===== config.mk =====
export PLATFORM = ihp-sg13g2
export DESIGN_NAME = cpl_timeout_sched_flat
export DESIGN_NICKNAME = d
export VERILOG_FILES = /design/src/rtl/cpl_timeout_sched_if.sv /design/src/rtl/cpl_timeout_sched.sv /design/src/flat_wrapper.sv
export SDC_FILE = /design/constraint.sdc
export NUM_CORES = 1
export LEC_CHECK = 0
export ABC_AREA = 1
export BUFFER_PORTS_ARGS = -buffer_cell sg13g2_buf_2
export CAP_MARGIN = 30
export CORE_ASPECT_RATIO = 1.1
export CORE_MARGIN = 20
export CORE_UTILIZATION = 45
export CTS_CLUSTER_SIZE = 6
export DETAILED_ROUTE_END_ITERATION = 6
export PLACE_DENSITY = 0.71
export RECOVER_POWER = 100
export SYNTH_ARGS = -nofsm -noshare
export SYNTH_HDL_FRONTEND = slang
export SYNTH_SLANG_ARGS = --single-unit

===== constraint.sdc =====
create_clock -name clk -period 10.3 [get_ports clk]
set_clock_uncertainty 0.05 [all_clocks]
set_input_delay 2.06 -clock clk [delete_from_list [all_inputs] [get_ports clk]]
set_output_delay 2.06 -clock clk [all_outputs]
set_load 0.03 [all_outputs]

===== src/rtl/cpl_timeout_sched_if.sv =====
// Request/completion/timeout-event bundle between the transaction layer and
// the completion-timeout scheduler.
interface cpl_timeout_sched_if #(
  parameter int unsigned TAG_W = 3
);
  logic             alloc_valid;
  logic [TAG_W-1:0] alloc_tag;
  logic             cpl_valid;
  logic [TAG_W-1:0] cpl_tag;
  logic             to_valid;
  logic [TAG_W-1:0] to_tag;
  logic             to_ready;

  modport master (
    output alloc_valid, alloc_tag, cpl_valid, cpl_tag, to_ready,
    input  to_valid, to_tag
  );

  modport slave (
    input  alloc_valid, alloc_tag, cpl_valid, cpl_tag, to_ready,
    output to_valid, to_tag
  );
endinterface


===== src/rtl/cpl_timeout_sched.sv =====
// Completion-timeout scheduler: timestamps outstanding non-posted tags against
// a shared free-running timer and reports expired tags one at a time.
module cpl_timeout_sched #(
  parameter int unsigned TAGS  = 8,
  parameter int unsigned TAG_W = 3,
  parameter int unsigned WIDTH = 44
) (
  input  logic                 clk,
  input  logic                 rst,
  input  logic [WIDTH-1:0]     timer,
  output logic                 timer_sync_rst,
  input  logic                 timeout_en,
  input  logic [WIDTH-1:0]     timeout_limit,
  cpl_timeout_sched_if.slave   bus,
  output logic [TAG_W:0]       outstanding,
  output logic                 dup_alloc_err,
  output logic                 unexp_cpl_err
);

  localparam int unsigned CNT_W = TAG_W + 1;

  typedef enum logic {
    EV_IDLE = 1'b0,
    EV_PEND = 1'b1
  } ev_state_e;

  ev_state_e        ev_q, ev_d;
  logic [TAG_W-1:0] to_tag_q, to_tag_d;

  logic [TAGS-1:0]  valid_q, valid_d;
  logic [WIDTH-1:0] stamp_q [TAGS];
  logic [TAG_W-1:0] scan_ptr_q;
  logic [CNT_W-1:0] outstanding_d;
  logic             armed_q;

  logic             stall;
  logic             scan_en;
  logic [WIDTH-1:0] elapsed;
  logic             expired;
  logic             scan_hit;
  logic             detect;
  logic             cpl_same;
  logic             cpl_free;
  logic             alloc_new;
  logic             dup_d;
  logic             unexp_d;
  logic             clr_d;
  logic [WIDTH-1:0] alloc_stamp;

  // Slot bookkeeping and scanner decision for the current cycle
  always_comb begin
    stall     = (ev_q == EV_PEND) && !bus.to_ready;
    scan_en   = timeout_en && !stall;
    elapsed   = timer - stamp_q[scan_ptr_q];
    expired   = (elapsed >= timeout_limit);
    scan_hit  = (bus.cpl_valid && (bus.cpl_tag == scan_ptr_q)) ||
                (bus.alloc_valid && (bus.alloc_tag == scan_ptr_q));
    detect    = scan_en && valid_q[scan_ptr_q] && expired && !scan_hit;

    cpl_same  = bus.cpl_valid && bus.alloc_valid && (bus.cpl_tag == bus.alloc_tag);
    cpl_free  = bus.cpl_valid && valid_q[bus.cpl_tag];
    alloc_new = bus.alloc_valid && (!valid_q[bus.alloc_tag] || cpl_same);
    dup_d     = bus.alloc_valid && valid_q[bus.alloc_tag] && !cpl_same;
    unexp_d   = bus.cpl_valid && !valid_q[bus.cpl_tag];

    valid_d = valid_q;
    if (detect)          valid_d[scan_ptr_q]    = 1'b0;
    if (bus.cpl_valid)   valid_d[bus.cpl_tag]   = 1'b0;
    if (bus.alloc_valid) valid_d[bus.alloc_tag] = 1'b1;

    outstanding_d = outstanding + CNT_W'(alloc_new) - CNT_W'(cpl_free) - CNT_W'(detect);

    clr_d = armed_q && (outstanding == '0) && !bus.alloc_valid && timer_sync_rst;

    // The timer reads zero next cycle while its clear is applied, so stamp to match
    alloc_stamp = timer_sync_rst ? timer : '0;
  end

  // Timeout event channel: next-state and payload
  always_comb begin
    ev_d     = ev_q;
    to_tag_d = to_tag_q;
    unique case (ev_q)
      EV_IDLE: begin
        if (detect) begin
          ev_d     = EV_PEND;
          to_tag_d = scan_ptr_q;
        end
      end
      EV_PEND: begin
        if (bus.to_ready) begin
          if (detect) begin
            ev_d     = EV_PEND;
            to_tag_d = scan_ptr_q;
          end else begin
            ev_d = EV_IDLE;
          end
        end
      end
      default: ev_d = EV_IDLE;
    endcase
  end

  always_ff @(posedge clk or negedge rst) begin
    if (!rst) begin
      ev_q     <= EV_IDLE;
      to_tag_q <= '0;
    end else begin
      ev_q     <= ev_d;
      to_tag_q <= to_tag_d;
    end
  end

  always_ff @(posedge clk or negedge rst) begin
    if (!rst) begin
      valid_q        <= '0;
      scan_ptr_q     <= '0;
      outstanding    <= '0;
      dup_alloc_err  <= 1'b0;
      unexp_cpl_err  <= 1'b0;
      timer_sync_rst <= 1'b1;
      armed_q        <= 1'b0;
      for (int i = 0; i < int'(TAGS); i++) begin
        stamp_q[i] <= '0;
      end
    end else begin
      valid_q        <= valid_d;
      outstanding    <= outstanding_d;
      dup_alloc_err  <= dup_d;
      unexp_cpl_err  <= unexp_d;
      timer_sync_rst <= !clr_d;
      if (scan_en) begin
        scan_ptr_q <= scan_ptr_q + TAG_W'(1);
      end
      if (bus.alloc_valid) begin
        stamp_q[bus.alloc_tag] <= alloc_stamp;
        armed_q                <= 1'b1;
      end else if (clr_d) begin
        armed_q <= 1'b0;
      end
    end
  end

  assign bus.to_valid = (ev_q == EV_PEND);
  assign bus.to_tag   = to_tag_q;

endmodule


===== src/flat_wrapper.sv =====
// flat-port wrapper written by rule: the top's interface ports become plain ports
module cpl_timeout_sched_flat 
#(
  parameter int unsigned TAGS  = 8,
  parameter int unsigned TAG_W = 3,
  parameter int unsigned WIDTH = 44
)
  (clk, rst, timer, timer_sync_rst, timeout_en, timeout_limit, outstanding, dup_alloc_err, unexp_cpl_err, bus_alloc_valid, bus_alloc_tag, bus_cpl_valid, bus_cpl_tag, bus_to_ready, bus_to_valid, bus_to_tag);
  cpl_timeout_sched_if #(.TAG_W(TAG_W)) bus_i ();
  input  logic clk;
  input  logic rst;
  input  logic [WIDTH-1:0] timer;
  output logic timer_sync_rst;
  input  logic timeout_en;
  input  logic [WIDTH-1:0] timeout_limit;
  output logic [TAG_W:0] outstanding;
  output logic dup_alloc_err;
  output logic unexp_cpl_err;
  input wire logic [$bits(bus_i.alloc_valid)-1:0] bus_alloc_valid;
  input wire logic [$bits(bus_i.alloc_tag)-1:0] bus_alloc_tag;
  input wire logic [$bits(bus_i.cpl_valid)-1:0] bus_cpl_valid;
  input wire logic [$bits(bus_i.cpl_tag)-1:0] bus_cpl_tag;
  input wire logic [$bits(bus_i.to_ready)-1:0] bus_to_ready;
  output wire logic [$bits(bus_i.to_valid)-1:0] bus_to_valid;
  output wire logic [$bits(bus_i.to_tag)-1:0] bus_to_tag;
  assign bus_i.alloc_valid = bus_alloc_valid;
  assign bus_i.alloc_tag = bus_alloc_tag;
  assign bus_i.cpl_valid = bus_cpl_valid;
  assign bus_i.cpl_tag = bus_cpl_tag;
  assign bus_i.to_ready = bus_to_ready;
  assign bus_to_valid = bus_i.to_valid;
  assign bus_to_tag = bus_i.to_tag;
  cpl_timeout_sched #(.TAGS(TAGS), .TAG_W(TAG_W), .WIDTH(WIDTH)) u_core (.clk(clk), .rst(rst), .timer(timer), .timer_sync_rst(timer_sync_rst), .timeout_en(timeout_en), .timeout_limit(timeout_limit), .bus(bus_i), .outstanding(outstanding), .dup_alloc_err(dup_alloc_err), .unexp_cpl_err(unexp_cpl_err));
endmodule

==> impl_metrics.tcl <==
set metrics [dict create \
    port_buffers 110 \
    worstSetupPathType "in -> reg" \
    cts_setup_buffers 0 \
    max_freq_mhz 160.6 \
    post_synth.cell_area_avg_um2 17.83 \
    tns_ns 0 \
    reg2reg_to "u_core.outstanding[3]" \
    path_clk_slew_ns 0.02 \
    power_switching_mw 1.852 \
    finalCriticalPeriod_ns 6.225 \
    cp-start-kind "input pin" \
    dpl_cell_area_um2 37650 \
    clk_latency_ns 0.31 \
    fp-row-count 78 \
    dpl.cell_count 2223 \
    drt-metal2-wl_mm 39.29 \
    cap_violations 0 \
    syn_to_final_growth_pct 11.31 \
    critPathMaxFanout 5 \
    die_area_um2 106900 \
    synthFlopType "dfrbpq_1" \
    setup_viol 0 \
    status "finished, violations left" \
    reg2reg_from "u_core.scan_ptr_q[0]" \
    clk_path_buf_depth 3 \
    hold_class "reg -> reg" \
    initialDrtViolationCount 811 \
    drv_fanout 1 \
    cpLargestDelayFamily "simple AND/OR/NAND/NOR gates" \
    synth_seq_area_share_pct 49.58 \
    antenna_cells 0 \
    gp_congestion 0.4867 \
    holdCritStartpoint "u_core.stamp_q[120]" \
    drtPass1Iterations 5 \
    register_area_um2 18370 \
    synthDominantCellAreaShare_pct 49.58 \
    synth_area_leaders "dfrbpq_1, mux2_1, nand2_1" \
    die_h_um 341.0 \
    combPwrFrac_pct 31.6 \
    fin_area_um2 41250 \
    relSlewSlack_pct 78.76 \
    drv_slew 0 \
    multiInputGateArea_um2 15990 \
    root_buffer "buf_16" \
    power_mw 6.323 \
    finalCritPeriodShare_pct 60.44 \
    violations "max-fanout violations" \
    grt_setup_unrepaired "false" \
    internal_power_mw 4.468 \
    grt_pass1_vias 16320 \
    wl_mm 74.00 \
    die_w_um 313.6 \
    synthTopCellsByCount "dfrbpq_1, mux2_1, nand2_1" \
    p_clk_share_pct 25.9 \
    crit_slowest_cell "a21oi_1" \
    yosysTopAreaCell "dfrbpq_1" \
    fin_cells 2305 \
    synth.net_count 2179 \
    hold_depth 2 \
    vias 15550 \
    cts_resized 0 \
    reg2reg_setup_slack_ns 4.37 \
    wl_metal4_mm 1.854 \
    numClockSinks 375 \
    cts_buffers 80 \
    wl_metal3_mm 32.84 \
    synth_area_um2 37060 \
    place_hpwl_mm 55.90 \
    cts_tree "built" \
    power_density_nw_per_um2 153.3 \
    tapCellCount 0 \
    synth_seq_cells 375 \
    peakVddDrop_mv 4.726 \
    min_to "u_core.stamp_q[120]" \
    critPathMaxStageDelay_ns 0.19 \
    avgViaCountPerCell 6.747 \
    cpMostUsedCell "nand2_1" \
    critPathRequiredTime_ns 10.44 \
    ios 111 \
    grt_pass1_wl_mm 114.3 \
    drc 0 \
    r2r_cells 56 \
    fillerInstances 4326 \
    drtAntennaViolNets 0 \
    switching_share_pct 29.29 \
    coreArea_um2 80530 \
    p_seq_share_pct 42.4 \
    start_util_pct 46.02 \
    cp_num_buf_inv 2 \
    grt-ovfl-total 0 \
    p_leak_nw 2767 \
    drive_above_1_share_pct 11.71 \
    antenna_found_initial 0 \
    h-tree-depth 4 \
    track_usage_pct 8.881 \
    crit_path_end_kind "flop" \
    cts-hold-fix-buffers 0 \
    yosys_warnings 1 \
    synthDistinctLibCells 37 \
    cp.arrival_ns 6.36 \
    grt_max_degree 17 \
    avgRoutedWirePerCell_um 32.10 \
    syn_inst 2079 \
    tightest_slew_ns 0.5326 \
    hold_viol 0 \
    synth.most_common_cell "dfrbpq_1" \
    layout.nets 2405 \
]
[cells by family (layout without fill, tap and decap cells)]
logic type	Yosys count	in the layout	synth area share, %
muxes	344	344	16.84
xor gates and xnor gates	45	45	1.763
buffers and inverters	307	533	7.144
and+or+nand+nor	732	732	16.72
DFF	375	375	49.58
AOI/OAI and AO/OA	276	276	7.952
[layout make-up]
| cell class | count | area share (%) |
|---|---|---|
| clock buffer | 82 | 8.963 |
| timing repair buffer | 292 | 5.550 |
| multi-input combinational | 1397 | 38.75 |
| inverter | 159 | 2.203 |
| sequential | 375 | 44.53 |
[sequential cells by signal, indices dropped and copies added (netlist names)]
name / count
u_core.valid_q: 8
u_core.bus.to_valid: 1
u_core.stamp_q: 352
u_core.outstanding: 4
u_core.dup_alloc_err: 1
u_core.armed_q: 1
u_core.timer_sync_rst: 1
u_core.scan_ptr_q: 3
u_core.bus.to_tag: 3
u_core.unexp_cpl_err: 1
[worst min-delay path: stages (launching register included)]
cell and delay, ns:
dfrbpq_1 0.16, inv_1 0.04, a21oi_1 0.05
[cells in the final DEF, fill, tap and decap left out, drive strengths merged, types with 32 or more instances in the layout]
| cell type | synthesis | routed |
|---|---|---|
| o21ai | 32 | 32 |
| nand4 | 33 | 33 |
| nand3 | 75 | 75 |
| a21oi | 71 | 71 |
| nand2 | 304 | 304 |
| mux2 | 344 | 344 |
| inv | 159 | 159 |
| buf | 148 | 374 |
| nand2b | 65 | 65 |
| dfrbpq | 375 | 375 |
| a22oi | 144 | 144 |
| nor2 | 196 | 196 |
[stage by stage]
step / hold slack, ns / util (%) / setup WS, ns
floorplan: 0.2197 / - / 5.115
global placement: 0.2295 / 46.75 / 4.577
detailed placement: 0.2357 / 46.75 / 4.397
CTS: 0.2425 / 51.34 / 4.713
global route: 0.2639 / 51.23 / 3.509
finish: 0.2417 / 51.23 / 4.075
[power groups by stage]
stage | logic (mW) | registers, mW | clock network, mW
after global routing | 2.23 | 2.71 | 1.69
after CTS | 2.03 | 2.68 | 1.64
after floorplan | 1.63 | 2.65 | 0
final | 2.00 | 2.68 | 1.64
after global placement | 1.96 | 2.68 | 0
after detailed placement | 2.01 | 2.69 | 0
[worst max-delay path by stage]
stage / from / to / slack (ns) / cells past startpoint
floorplan: timer[2] / u_core.outstanding[3] / 5.12 / 48
global placement: timer[0] / u_core.outstanding[3] / 4.58 / 53
detailed placement: timer[2] / u_core.outstanding[3] / 4.40 / 45
CTS: timer[2] / u_core.outstanding[3] / 4.71 / 45
global route: timer[0] / u_core.outstanding[3] / 3.51 / 49
finish: timer[0] / u_core.outstanding[3] / 4.07 / 49
[per-layer routing]
metal   global-route usage [%]  vias up  part of all wire [%]
Metal1                       -     7814                     -
Metal2                   21.99     7436                    53
Metal3                   14.18      299                    44
Metal4                  0.1268        2                   2.5
Metal5                       0        -                 0.015
Power figures use the tool's default switching activity.
